### src/rtl/kd_search_ctrl.sv
// Nearest-center search sequencer for a heap-indexed kd-tree of centers.
// Descends root->leaf along the CE's first_direction, then backtracks via a node stack.
module kd_search_ctrl #(
  parameter int unsigned Dim       = 3,
  parameter int unsigned DataRange = 255,
  parameter int unsigned Depth     = 4,
  parameter int unsigned DataW     = Dim * $clog2(DataRange + 1),
  parameter int unsigned MemLat    = 1,
  parameter int unsigned CeLat     = 1,
  localparam int unsigned AxisW    = (Dim > 1) ? $clog2(Dim) : 1
) (
  input  logic             clk_i,
  input  logic             rst_ni,
  input  logic             pt_valid_i,
  output logic             pt_ready_o,
  input  logic [DataW-1:0] pt_data_i,
  output logic             node_rd_o,
  output logic [Depth-1:0] node_addr_o,
  input  logic [DataW-1:0] node_data_i,
  output logic             ce_en_o,
  output logic             ce_point_prop_o,
  output logic             ce_returned_o,
  output logic [AxisW-1:0] ce_axis_o,
  output logic [DataW-1:0] ce_left_o,
  output logic [DataW-1:0] ce_parent_o,
  output logic [DataW-1:0] ce_right_o,
  input  logic             ce_first_direction_i,
  input  logic             ce_other_branch_i,
  input  logic [DataW-1:0] ce_new_parent_i,
  output logic             res_valid_o,
  input  logic             res_ready_i,
  output logic [Depth-1:0] res_idx_o,
  output logic [DataW-1:0] res_data_o,
  output logic             busy_o
);

  localparam int unsigned LvlW   = $clog2(Depth);
  localparam int unsigned StkN   = Depth - 1;
  localparam int unsigned CntMax = (MemLat > CeLat) ? MemLat : CeLat;
  localparam int unsigned CntW   = $clog2(CntMax + 1);

  typedef enum logic [2:0] {StIdle, StFetch, StWait, StEval, StPop, StDone} state_e;

  typedef struct packed {
    logic [Depth-1:0] idx;
    logic             dir;
    logic             done;
  } entry_t;

  state_e           state_q, state_d;
  logic [Depth-1:0] cur_q, cur_d, best_idx_q, best_idx_d;
  logic [LvlW-1:0]  level_q, level_d, sp_q, sp_d;
  logic [CntW-1:0]  cnt_q, cnt_d;
  logic             first_q, first_d, ret_q, ret_d, dir_q, dir_d;
  logic [DataW-1:0] point_q, point_d, node_q, node_d, best_q, best_d;
  entry_t           stk_q [StkN];
  entry_t           push_entry, top;
  logic             push;

  logic             pt_ready_q, busy_q, node_rd_q, ce_en_q, ce_ret_q, res_valid_q;
  logic [Depth-1:0] node_addr_q, res_idx_q;
  logic [AxisW-1:0] ce_axis_q;
  logic [DataW-1:0] ce_left_q, ce_parent_q, ce_right_q, res_data_q;

  always_comb begin
    state_d    = state_q;
    cur_d      = cur_q;
    best_idx_d = best_idx_q;
    level_d    = level_q;
    sp_d       = sp_q;
    cnt_d      = cnt_q;
    first_d    = first_q;
    ret_d      = ret_q;
    dir_d      = dir_q;
    point_d    = point_q;
    node_d     = node_q;
    best_d     = best_q;
    push       = 1'b0;
    push_entry = '0;
    top        = (sp_q != '0) ? stk_q[sp_q - 1'b1] : '0;

    unique case (state_q)
      StIdle: begin
        if (pt_valid_i) begin
          point_d    = pt_data_i;
          cur_d      = Depth'(1);
          level_d    = '0;
          first_d    = 1'b1;
          ret_d      = 1'b0;
          best_d     = '0;
          best_idx_d = '0;
          state_d    = StFetch;
        end
      end
      StFetch: begin
        cnt_d   = '0;
        state_d = StWait;
      end
      StWait: begin
        if (cnt_q == CntW'(MemLat - 1)) begin
          node_d  = node_data_i;
          cnt_d   = '0;
          state_d = StEval;
        end else begin
          cnt_d = cnt_q + 1'b1;
        end
      end
      StEval: begin
        if (cnt_q == CntW'(CeLat)) begin
          cnt_d = '0;
          if (!ret_q) begin
            if (first_q) begin
              best_d     = node_q;
              best_idx_d = Depth'(1);
              first_d    = 1'b0;
            end else begin
              best_d = ce_new_parent_i;
              if (ce_new_parent_i == node_q) best_idx_d = cur_q;
            end
            if (cur_q[Depth-1]) begin
              state_d = StPop;
            end else begin
              push       = 1'b1;
              push_entry = '{idx: cur_q, dir: ce_first_direction_i, done: 1'b0};
              // dir=1 selects the left child (2*cur)
              cur_d      = {cur_q[Depth-2:0], ~ce_first_direction_i};
              level_d    = level_q + 1'b1;
              state_d    = StFetch;
            end
          end else if (ce_other_branch_i) begin
            push       = 1'b1;
            push_entry = '{idx: cur_q, dir: dir_q, done: 1'b1};
            cur_d      = {cur_q[Depth-2:0], dir_q};
            level_d    = level_q + 1'b1;
            ret_d      = 1'b0;
            state_d    = StFetch;
          end else begin
            state_d = StPop;
          end
        end else begin
          cnt_d = cnt_q + 1'b1;
        end
      end
      StPop: begin
        if (sp_q == '0) begin
          state_d = StDone;
        end else begin
          sp_d = sp_q - 1'b1;
          if (!top.done) begin
            cur_d   = top.idx;
            dir_d   = top.dir;
            // an entry's stack slot equals its tree level
            level_d = sp_q - 1'b1;
            ret_d   = 1'b1;
            state_d = StFetch;
          end
        end
      end
      StDone: begin
        if (res_ready_i) state_d = StIdle;
      end
      default: state_d = StIdle;
    endcase

    if (push) sp_d = sp_q + 1'b1;
  end

  always_ff @(posedge clk_i or negedge rst_ni) begin
    if (!rst_ni) begin
      state_q     <= StIdle;
      cur_q       <= '0;
      best_idx_q  <= '0;
      level_q     <= '0;
      sp_q        <= '0;
      cnt_q       <= '0;
      first_q     <= 1'b0;
      ret_q       <= 1'b0;
      dir_q       <= 1'b0;
      point_q     <= '0;
      node_q      <= '0;
      best_q      <= '0;
      for (int i = 0; i < StkN; i++) stk_q[i] <= '0;
      pt_ready_q  <= 1'b1;
      busy_q      <= 1'b0;
      node_rd_q   <= 1'b0;
      node_addr_q <= '0;
      ce_en_q     <= 1'b0;
      ce_ret_q    <= 1'b0;
      ce_axis_q   <= '0;
      ce_left_q   <= '0;
      ce_parent_q <= '0;
      ce_right_q  <= '0;
      res_valid_q <= 1'b0;
      res_idx_q   <= '0;
      res_data_q  <= '0;
    end else begin
      state_q    <= state_d;
      cur_q      <= cur_d;
      best_idx_q <= best_idx_d;
      level_q    <= level_d;
      sp_q       <= sp_d;
      cnt_q      <= cnt_d;
      first_q    <= first_d;
      ret_q      <= ret_d;
      dir_q      <= dir_d;
      point_q    <= point_d;
      node_q     <= node_d;
      best_q     <= best_d;
      if (push) stk_q[sp_q] <= push_entry;
      // Outputs are registered from the next state so they align with state_q.
      pt_ready_q  <= (state_d == StIdle);
      busy_q      <= (state_d != StIdle);
      node_rd_q   <= (state_d == StFetch);
      node_addr_q <= (state_d == StFetch) ? cur_d : '0;
      ce_en_q     <= (state_d == StEval);
      ce_ret_q    <= (state_d == StEval) && ret_d;
      ce_axis_q   <= (state_d == StEval) ? AxisW'(32'(level_d) % Dim) : '0;
      ce_left_q   <= (state_d == StEval) ? node_d : '0;
      ce_parent_q <= (state_d == StEval) ? point_d : '0;
      ce_right_q  <= (state_d == StEval) ? best_d : '0;
      res_valid_q <= (state_d == StDone);
      res_idx_q   <= (state_d == StDone) ? best_idx_d : '0;
      res_data_q  <= (state_d == StDone) ? best_d : '0;
    end
  end

  assign pt_ready_o      = pt_ready_q;
  assign busy_o          = busy_q;
  assign node_rd_o       = node_rd_q;
  assign node_addr_o     = node_addr_q;
  assign ce_en_o         = ce_en_q;
  assign ce_point_prop_o = ce_en_q;
  assign ce_returned_o   = ce_ret_q;
  assign ce_axis_o       = ce_axis_q;
  assign ce_left_o       = ce_left_q;
  assign ce_parent_o     = ce_parent_q;
  assign ce_right_o      = ce_right_q;
  assign res_valid_o     = res_valid_q;
  assign res_idx_o       = res_idx_q;
  assign res_data_o      = res_data_q;

endmodule

### config.mk
export PLATFORM = ihp-sg13g2
export DESIGN_NAME = kd_search_ctrl
export DESIGN_NICKNAME = d
export VERILOG_FILES = /design/src/rtl/kd_search_ctrl.sv
export SDC_FILE = /design/constraint.sdc
export NUM_CORES = 1
export LEC_CHECK = 0
export ABC_AREA = 1
export ABC_CLOCK_PERIOD_IN_PS = 2400
export BUFFER_PORTS_ARGS = -buffer_cell sg13g2_buf_4
export CORE_AREA = 25 25 192 195
export DETAILED_ROUTE_END_ITERATION = 8
export DIE_AREA = 0 0 217 220
export PLACE_DENSITY = 0.87
export SYNTH_ARGS = -nofsm -noshare
export SYNTH_HDL_FRONTEND = slang
export SYNTH_SLANG_ARGS = --single-unit
### constraint.sdc
create_clock -name clk_i -period 2.4 [get_ports clk_i]
set_input_delay 0.12 -clock clk_i [delete_from_list [all_inputs] [get_ports clk_i]]
set_output_delay 0.12 -clock clk_i [all_outputs]
set_load 0.005 [all_outputs]
==> run metrics, run 1 <==
status=completed; Pwr Total=approximately 0.013 W; Final Hold Fails=0; Final Slew Violations=0; post-DP HPWL=approximately 26 mm; Synth warnings=1; Avg WL per Cell=around 30 microns; Die Span Y=between 200 and 250 microns; starting density of the core=between 50% and 60%; sequential element share of the synthesized area=between 60% and 70%; std cell rows=between 40 and 50; Synth Instances=approximately 800; Setup crit end kind=register; final net count=about 1200; H-tree levels=2; number of DRC markers in iteration 0=~400; global-route wire length before repair=50.00 mm; Lkg Pwr=about 630 nW; insertion delay to the later sink of the worst-skew pair=0.30 ns; MaxCap Viol Count=0; tap cells=0; n_diodes=0; post-synthesis register bit count=between 200 and 250; vias in the first global route=approximately 6700; Final Cell Area=between 20000 and 25000 sq um; io pins=191; clock sinks=between 200 and 250; Placed Cells=1064; clk buf depth=3; largest driver fanout on the critical path=8; clk slew on worst S/H paths=approximately 0.03 ns; Crit Path Class=register to register; gpl congestion=0.5527; worst-margin pin slew=0.3127 ns; most frequent cells after synthesis=dfrbpq_1 (221), o21ai_1 (94), inv_1 (81), nand2_1 (80), nor2_1 (78); PortBufs=190; Area growth, synth to finish=27.36%; max-fanout violation count=0; critical path launch point type=register; Routed Antenna Nets=0; Post-CTS Setup Inserts=0; CTS buffer count=33; top cells by area, synth=dfrbpq_1 (67%), o21ai_1 (5.3%), nand2_1 (3.6%); vias per inst=approximately 5.9; Die ar.=between 40000 and 50000 sq um; Max Clk Rate=~0.56 GHz; Hold Slack=around 0.036 ns; PwrDens=637.6 nW/um^2; top sig layer=Metal4; CP required=between 2 and 3 ns; syn_nets=900; CTS tree=built; wire length on Metal4=about 1.1 mm; antenna violations before repair=0; Total GRT Usage=approximately 9.1%; Non-Filler Instances=~1100; final setup skew=~0.012 ns; Metal3 wire len=between 10 and 15 mm; filler cell count=approximately 1100; 1st-pass router iterations=5; unrepaired setup endpoints after global routing=no; Routed Wire Length=32.97 mm; placed instance area=19200 sq um; Clk Tree Root Cell=buf_8; hold_buf cts=0; Vias=between 6000 and 7000; Avg Inst Size Synth=roughly 20 sq um; post-synth cell types=33; die width=between 200 and 250 microns; Tcrit/Tclk final=74.15%; largest net degree at the start of global routing=9; CP arrival=1.94 ns; DRC viols=0; most frequently used flop master after synthesis=dfrbpq_1; fin crit period=about 1.8 ns; count leader, synth=dfrbpq_1; top cell type by total area after synthesis=dfrbpq_1; HP Class=primary input to asynchronous set/reset pin; Cell Area, Synth=between 15000 and 20000 sq um; Metal2 WL=18.19 mm; total grt overflow=0; # resized after CTS=0; Max-slew headroom=between 80% and 90%; core area=approximately 28000 sq um; setup TNS after final layout=0 ns; share of the synthesized area in the top cell type=66.91%; Max VDD drop=slightly above 9000 uV; Final Setup Violations=0; layout cell share with drive strength beyond 1=~26%
-- cell type report --
cell class	count	area, sq um	share of cell area, %
Timing Repair Buffer	272	3358	16.30
Sequential cell	221	10830	52.54
Multi-Input combinational cell	478	4458	21.63
Inverter	93	553.4	2.685
Clock buffer	34	1412	6.850
-- state kept, by name, summed over array words and instances, names as in the netlist, 3 cells and up --
name and flops:
best_q 24, ce_left_o 24, ce_parent_o 24, ce_right_o 24, node_q 24, point_q 24, res_data_o 24, stk_q 18
best_idx_q 4, cur_q 4, node_addr_o 4, res_idx_o 4, state_q 3
-- logic make-up (layout without fill, tap and decap cells) --
logic type	Yosys count	count (layout)	share of synthesized area, %
xor+xnor	25	25	2.243
flops	221	221	66.91
buf+inv	123	399	5.540
compound gates	144	144	8.572
mux	6	6	0.6728
simple gates	303	303	16.06
-- metrics by stage --
| step | util (%) | setup WS, ns |
|---|---|---|
| 2_1_floorplan | - | 1.270 |
| 3_3_place_gp | 69.30 | 0.8129 |
| 3_5_place_dp | 69.30 | 0.7049 |
| 4_1_cts | 74.39 | 0.6473 |
| 5_1_grt | 74.39 | 0.4223 |
| 6_report | 74.39 | 0.6203 |
-- worst max-delay path: stages (launching register included) --
cell,delay (ns)
dfrbpq_1,0.21
inv_2,0.04
nor2_2,0.06
nand2_1,0.18
inv_1,0.15
buf_1,0.19
nand2_1,0.22
buf_1,0.20
buf_1,0.17
nand2b_1,0.07
o21ai_1,0.08
nor2_1,0.08
-- where the power goes --
part	total, W	internal [W]	switching (W)
Combinational	0.00315	0.00150	0.00165
Clock	0.00285	0.00187	0.000986
Sequential	0.00713	0.00675	0.000388
Total	0.0131	0.0101	0.00303
-- placed cells by master, fill, tap and decap left out, types with 4 or more instances in the layout --
cell      count
inv_4         4
o21ai_1      94
nand2b_1     52
dfrbpq_1    221
nand3_1       9
nor2_2       14
and2_1       27
inv_1        81
nor3_1        4
nor2b_2      21
nor2b_1       7
buf_16       28
inv_2         7
buf_8         6
xor2_1        8
buf_4       190
nand2_1      80
a22oi_1      27
buf_1        79
a21oi_1      16
xnor2_1      17
nor2_1       78
mux2_1        6
-- final timing paths --
check	from	endpoint	slack, ns	cells past startpoint
worst max-delay path	state_q[1]$_DFF_PN0_	ce_left_o[8]$_DFF_PN0_	0.62	11
worst min-delay path	rst_ni	stk_q[7]$_DFFE_PN0P_	0.04	1
worst max register to register	state_q[1]$_DFF_PN0_	ce_left_o[8]$_DFF_PN0_	0.62	11
worst min register to register	stk_q[10]$_DFFE_PN0P_	stk_q[10]$_DFFE_PN0P_	0.29	2
max in group asynchronous	rst_ni	res_data_o[8]$_DFF_PN0_	1.44	5
min in group clk_i	pt_data_i[17]	point_q[17]$_DFF_PN0_	0.05	3
-- metal layers --
metal / vias up / GRT usage [%]
Metal4: 0 / 0.4061
Metal2: 2990 / 23.94
Metal5: - / 0
Metal1: 3353 / -
Metal3: 146 / 13.24
Power figures use the tool's default switching activity.
==> inputs of run 2 (changes only) <==
==> config.mk (replaced) <==
export PLATFORM = ihp-sg13g2
export DESIGN_NAME = kd_search_ctrl
export DESIGN_NICKNAME = d
export VERILOG_FILES = /design/src/rtl/kd_search_ctrl.sv
export SDC_FILE = /design/constraint.sdc
export NUM_CORES = 1
export LEC_CHECK = 0
export ABC_AREA = 1
export ABC_CLOCK_PERIOD_IN_PS = 1600
export BUFFER_PORTS_ARGS = -buffer_cell sg13g2_buf_4
export CORE_AREA = 25 25 208 211
export DETAILED_ROUTE_END_ITERATION = 8
export DIE_AREA = 0 0 233 236
export PLACE_DENSITY = 0.77
export SYNTH_ARGS = -nofsm -noshare
export SYNTH_HDL_FRONTEND = slang
export SYNTH_SLANG_ARGS = --single-unit
==> constraint.sdc (replaced) <==
create_clock -name clk_i -period 1.6 [get_ports clk_i]
set_input_delay 0.08 -clock clk_i [delete_from_list [all_inputs] [get_ports clk_i]]
set_output_delay 0.08 -clock clk_i [all_outputs]
set_load 0.005 [all_outputs]
==> run 2 against run 1 <==
Effect of this change:
- clock-buffer cell count did not move
- final area grew 1.5%
- combinational power increased by 52%
- setup slack lost 0.48 ns
- via count down 1.8%
- sequential power increased by 50%
- final cell count rose by 2.1%
- worst hold slack got worse by 0.023 ns
- critical path type unchanged
- largest cell class unchanged
==> run metrics, run 2 (same netlist as run 1, synthesis figures left out) <==
status=completed; tap cells=0 (unchanged); CTS tree=built; worst-margin pin slew=0.3022 ns (-0.01047 ns); gpl congestion=0.5699 (+3.1%); Max-slew headroom=87.95% (+0.42 points); Vias=6375 (-1.8%); vias per inst=5.687 (-3.8%); final setup skew=0.01124 ns (-0.0009917 ns); worst slack at placement=0.1656 ns (-0.5393 ns); Max VDD drop=13250 uV (+46%); Routed Wire Length=33.57 mm (+1.8%); Crit Path Class=register to register; most common cell after layout, fill and taps aside=dfrbpq_1; HP Class=primary input to register; Final Hold Fails=0 (unchanged); Routed Antenna Nets=0 (unchanged); die width=233 microns (+7.4%); clock sinks=221 (unchanged); H-tree levels=2 (unchanged); Final Cell Area=20930 sq um (+1.5%); Avg WL per Cell=29.95 microns (-0.25%); Area growth, synth to finish=29.33%; std cell rows=48 (+9.1%); PortBufs=190 (unchanged); DRC viols=0 (unchanged); Die ar.=54990 sq um (+15%); placed instance area=19290 sq um (+0.47%); global-route wire length before repair=50.53 mm (+1.0%); CP arrival=1.64 ns (-0.30 ns); Die Span Y=236 microns (+7.3%); Total GRT Usage=8.022% (-1.1 points); unrepaired setup endpoints after global routing=no; Max Clk Rate=0.6840 GHz (+22%); Setup crit end kind=register; io pins=191 (unchanged); Clk Tree Root Cell=buf_8; post-DP HPWL=26.72 mm (+1.3%); commonest non-fill, non-tap cells in the layout=dfrbpq_1 (221), buf_4 (190), o21ai_1 (94); starting density of the core=48.89% (-9.5 points); Final WS setup=0.1379 ns (-0.4824 ns); critical path launch point type=register; max-fanout violation count=0 (unchanged); CTS buffer count=33 (unchanged); MaxCap Viol Count=0 (unchanged); clk slew on worst S/H paths=0.03 ns (about the same); final net count=1200 (+2.0%); insertion delay to the later sink of the worst-skew pair=0.30 ns (about the same); clk buf depth=3 (unchanged); setup TNS after final layout=0 ns (unchanged); n_diodes=0 (unchanged); CP required=1.78 ns (-0.78 ns); Final Setup Violations=0 (unchanged); PwrDens=943.7 nW/um^2 (+48%); Tcrit/Tclk final=91.38% (+17 points); 1st-pass router iterations=4 (-1); core area=33090 sq um (+19%); total grt overflow=0 (unchanged); Lkg Pwr=934.2 nW (+49%); number of DRC markers in iteration 0=301 (-25%); vias in the first global route=6773 (+0.47%); largest net degree at the start of global routing=9 (unchanged); antenna violations before repair=0 (unchanged); Final Slew Violations=0 (unchanged); largest driver fanout on the critical path=8 (unchanged); fin crit period=1.462 ns (-0.3176 ns); layout cell share with drive strength beyond 1=25.60% (about the same)
[run 2: metal layers]
layer	global-route usage, %	routed length, microns	vias up	part of all wire [%]
Metal1	-	-	3407	-
Metal2	20.55	18480	2866	55
Metal3	12.30	14330	102	43
Metal4	0.1841	764	0	2.3
Metal5	0	0	-	0
[run 2: layout make-up]
cell class,count,area (sq um)
flip-flops and latches,221,10830
fillers,1588,12170
clock buffers,34,1412
multi-input cells,478,4458
inverters,93,553.4
repair buffers,295,3678
[run 2: through the flow]
| step | std cells | power [W] | utilization [%] | hold WS (ns) |
|---|---|---|---|---|
| final | 1121 | 0.01975 | 63.23 | 0.01316 |
| after global placement | 1072 | 0.01537 | 58.26 | 0.2818 |
| after floorplan | 822 | 0.01325 | - | 0.1770 |
| after CTS | 1120 | 0.01989 | 63.19 | 0.0003099 |
| after global routing | 1121 | 0.02068 | 63.23 | 0.001619 |
| after detailed placement | 1073 | 0.01552 | 58.28 | 0.2832 |
[run 2: worst paths after layout]
path,end,startpoint,cells past startpoint,slack (ns)
max in group asynchronous,ce_parent_o[11]$_DFF_PN0_,rst_ni,4,0.94
worst min-delay path,node_q[18]$_DFF_PN0_,node_data_i[18],3,0.01
worst max-delay path,res_data_o[9]$_DFF_PN0_,state_q[2]$_DFF_PN0_,11,0.14
worst max register to register,res_data_o[9]$_DFF_PN0_,state_q[2]$_DFF_PN0_,11,0.14
min in group asynchronous,node_q[11]$_DFF_PN0_,rst_ni,2,0.13
worst min register to register,stk_q[8]$_DFFE_PN0P_,stk_q[8]$_DFFE_PN0P_,2,0.29
[run 2: power breakdown]
| part | internal, W | switching, W |
|---|---|---|
| combinational | 0.00230 | 0.00251 |
| sequential | 0.0101 | 0.000534 |
| clock | 0.00280 | 0.00149 |
[run 2: critical path: stages, from the launching register on]
cell and delay [ns]:
dfrbpq_1 0.22, nor2_2 0.07, nand2_2 0.04, buf_1 0.17, inv_4 0.08, nor2_1 0.14
a21oi_2 0.08, inv_4 0.06, buf_1 0.18, nand2_1 0.08, o21ai_1 0.08, nor2b_2 0.14
[run 2: timing repair]
item                                   CTS  global route
setup buffers                            0             0
gates resized for setup                  0             0
endpoints found under the hold margin   21             1
hold buffers                            13             1
==> inputs of run 3 (changes only) <==
--- a/config.mk
+++ b/config.mk
@@ -11,6 +11,7 @@
 export CORE_AREA = 25 25 208 211
 export DETAILED_ROUTE_END_ITERATION = 8
 export DIE_AREA = 0 0 233 236
+export HOLD_SLACK_MARGIN = 0.15
 export PLACE_DENSITY = 0.77
 export SYNTH_ARGS = -nofsm -noshare
 export SYNTH_HDL_FRONTEND = slang
==> run 3 against run 2 <==
Effect of this change:
- first-iteration DRC count is 22% higher
- global-route usage up 0.52 points
- via count up 5.7%
- worst hold slack improved by 0.14 ns
- die area unchanged
- fmax fell by 0.85%
- total power rose by 1.2%
- critical path type unchanged
- critical endpoint unchanged
- largest cell class unchanged
- largest power group unchanged
==> run metrics, run 3 (same netlist as run 1, synthesis figures left out) <==
Metal2 WL=20.27 mm (+9.7%); final setup skew=0.009497 ns (-0.001740 ns); unrepaired setup endpoints after global routing=no; Non-Filler Instances=1181 (+5.4%); worst path cell trace=nor2_2, nand2_2, buf_1, inv_4, nor2_1, a21oi_2, inv_4, buf_1, nand2_1, o21ai_1, nor2b_2; CTS tree=built; reg2reg start=state_q[2]$_DFF_PN0_; R2R depth=11 (unchanged); CP required=1.78 ns (about the same); critical path launch point type=register; 1st-pass router iterations=5 (+1); commonest non-fill, non-tap cells in the layout=dfrbpq_1 (221), buf_4 (190), o21ai_1 (94); n_diodes=0 (unchanged); placed instance area=19290 sq um (unchanged); core area=33090 sq um (unchanged); Area growth, synth to finish=35.39%; vias in the first global route=7118 (+5.1%); Max VDD drop=11450 uV (-14%); tap cells=0 (unchanged); most common cell after layout, fill and taps aside=dfrbpq_1; Die ar.=54990 sq um (unchanged); largest driver fanout on the critical path=8 (unchanged); Max stage delay on crit path=0.22 ns (about the same); total grt overflow=0 (unchanged); gpl congestion=0.5699 (unchanged); Final Util=66.20% (+3.0 points); DRC viols=0 (unchanged); number of DRC markers in iteration 0=368 (+22%); global-route wire length before repair=53.82 mm (+6.5%); HP Class=primary input to register; Post-CTS Setup Inserts=0 (unchanged); insertion delay to the later sink of the worst-skew pair=0.30 ns (about the same); hold depth=4 (+1); slowest CP cell=dfrbpq_1; Avg WL per Cell=30.43 microns (+1.6%); Final Slew Violations=0 (unchanged); Routed Wire Length=35.94 mm (+7.1%); CP arrival=1.65 ns (about the same); worst slack at placement=0.1656 ns (unchanged); H-tree levels=2 (unchanged); FF-to-FF setup slack=0.13 ns (about the same); Hold Crit Endpoint=node_addr_o[0]$_DFF_PN0_; Routed Antenna Nets=0 (unchanged); MaxCap Viol Count=0 (unchanged); # resized after CTS=0 (unchanged); PortBufs=190 (unchanged); Tcrit/Tclk final=92.17% (+0.79 points); layout cell share with drive strength beyond 1=24.30% (-1.3 points); Clk Tree Root Cell=buf_8; Metal3 wire len=14.58 mm (+1.8%); Placed Cells=1073 (unchanged); PwrDens=912.4 nW/um^2 (-3.3%); Total GRT Usage=8.546% (+0.52 points); fin crit period=1.475 ns (+0.01259 ns); starting density of the core=48.89% (unchanged); Setup crit end kind=register; post-DP HPWL=26.72 mm (unchanged); FF-to-FF End=res_data_o[9]$_DFF_PN0_; antenna violations before repair=0 (unchanged); die width=233 microns (unchanged); io pins=191 (unchanged); Final WS setup=0.1253 ns (-0.01259 ns); Crit Path Class=register to register; Final Setup Violations=0 (unchanged); vias per inst=5.706 (+0.34%); clk slew on worst S/H paths=0.03 ns (about the same); largest net degree at the start of global routing=9 (unchanged); Die Span Y=236 microns (unchanged); CTS buffer count=33 (unchanged); Max Clk Rate=0.6781 GHz (-0.85%); wire length on Metal4=1.097 mm (+44%); Final Cell Area=21910 sq um (+4.7%); clk buf depth=3 (unchanged); clock sinks=221 (unchanged); setup TNS after final layout=0 ns (unchanged); final net count=1260 (+5.0%); max-fanout violation count=0 (unchanged); Final Hold Fails=0 (unchanged); hold_buf cts=74 (+61); hold_sp=ce_first_direction_i; status=completed; Vias=6739 (+5.7%); std cell rows=48 (unchanged); Lkg Pwr=906.3 nW (-3.0%); worst-margin pin slew=0.2987 ns (-0.003531 ns); Max-slew headroom=88.09% (+0.14 points)
[run 3: cell types whose count changed in the layout (fill, tap and decap cells not counted)]
cell           delta
dlygate4sd3_1    +60
[run 3: report_power, final]
group | internal [W] | switching (W)
Clock | 0.00280 | 0.00152
Sequential | 0.0101 | 0.000560
Combinational | 0.00238 | 0.00261
Total | 0.0153 | 0.00469
[run 3: critical path: cells and delay by family (launching register included)]
family | cells | cell delay (ns)
AO/OA/AOI/OAI | 2 | 0.16
buffers and inverters | 4 | 0.49
flip-flops | 1 | 0.22
AND/OR/NAND/NOR | 5 | 0.48
[run 3: per-stage QoR]
step	power, W	hold WS [ns]
5_1_grt	0.02087	0.1661
3_5_place_dp	0.01552	0.2832
4_1_cts	0.01999	0.1505
6_report	0.01999	0.1579
2_1_floorplan	0.01325	0.1770
3_3_place_gp	0.01537	0.2818
[run 3: how the worst max path moves through the flow]
stage                         startpoint                  endpoint  cells after the start
floorplan           state_q[1]$_DFF_PN0_  res_data_o[10]$_DFF_PN0_                     13
global placement       cnt_q$_DFFE_PN0P_  res_data_o[23]$_DFF_PN0_                      8
detailed placement  state_q[2]$_DFF_PN0_  res_data_o[11]$_DFF_PN0_                     11
CTS                 state_q[2]$_DFF_PN0_   res_data_o[9]$_DFF_PN0_                     11
global route        state_q[2]$_DFF_PN0_   res_data_o[9]$_DFF_PN0_                     11
finish              state_q[2]$_DFF_PN0_   res_data_o[9]$_DFF_PN0_                     11
[run 3: cell type report]
type | instances | area (sq um)
fill | 1466 | 11190
sequential | 221 | 10830
timing repair buffer | 355 | 4658
multi-input combinational | 478 | 4458
clock buffer | 34 | 1412
inverter | 93 | 553.4
[run 3: routing by layer]
layer	global-route usage, %	up-vias	share of wire (%)
Metal5	0	-	0
Metal3	12.39	129	41
Metal2	22.71	3088	56
Metal4	0.3042	0	3.1
Metal1	-	3522	-
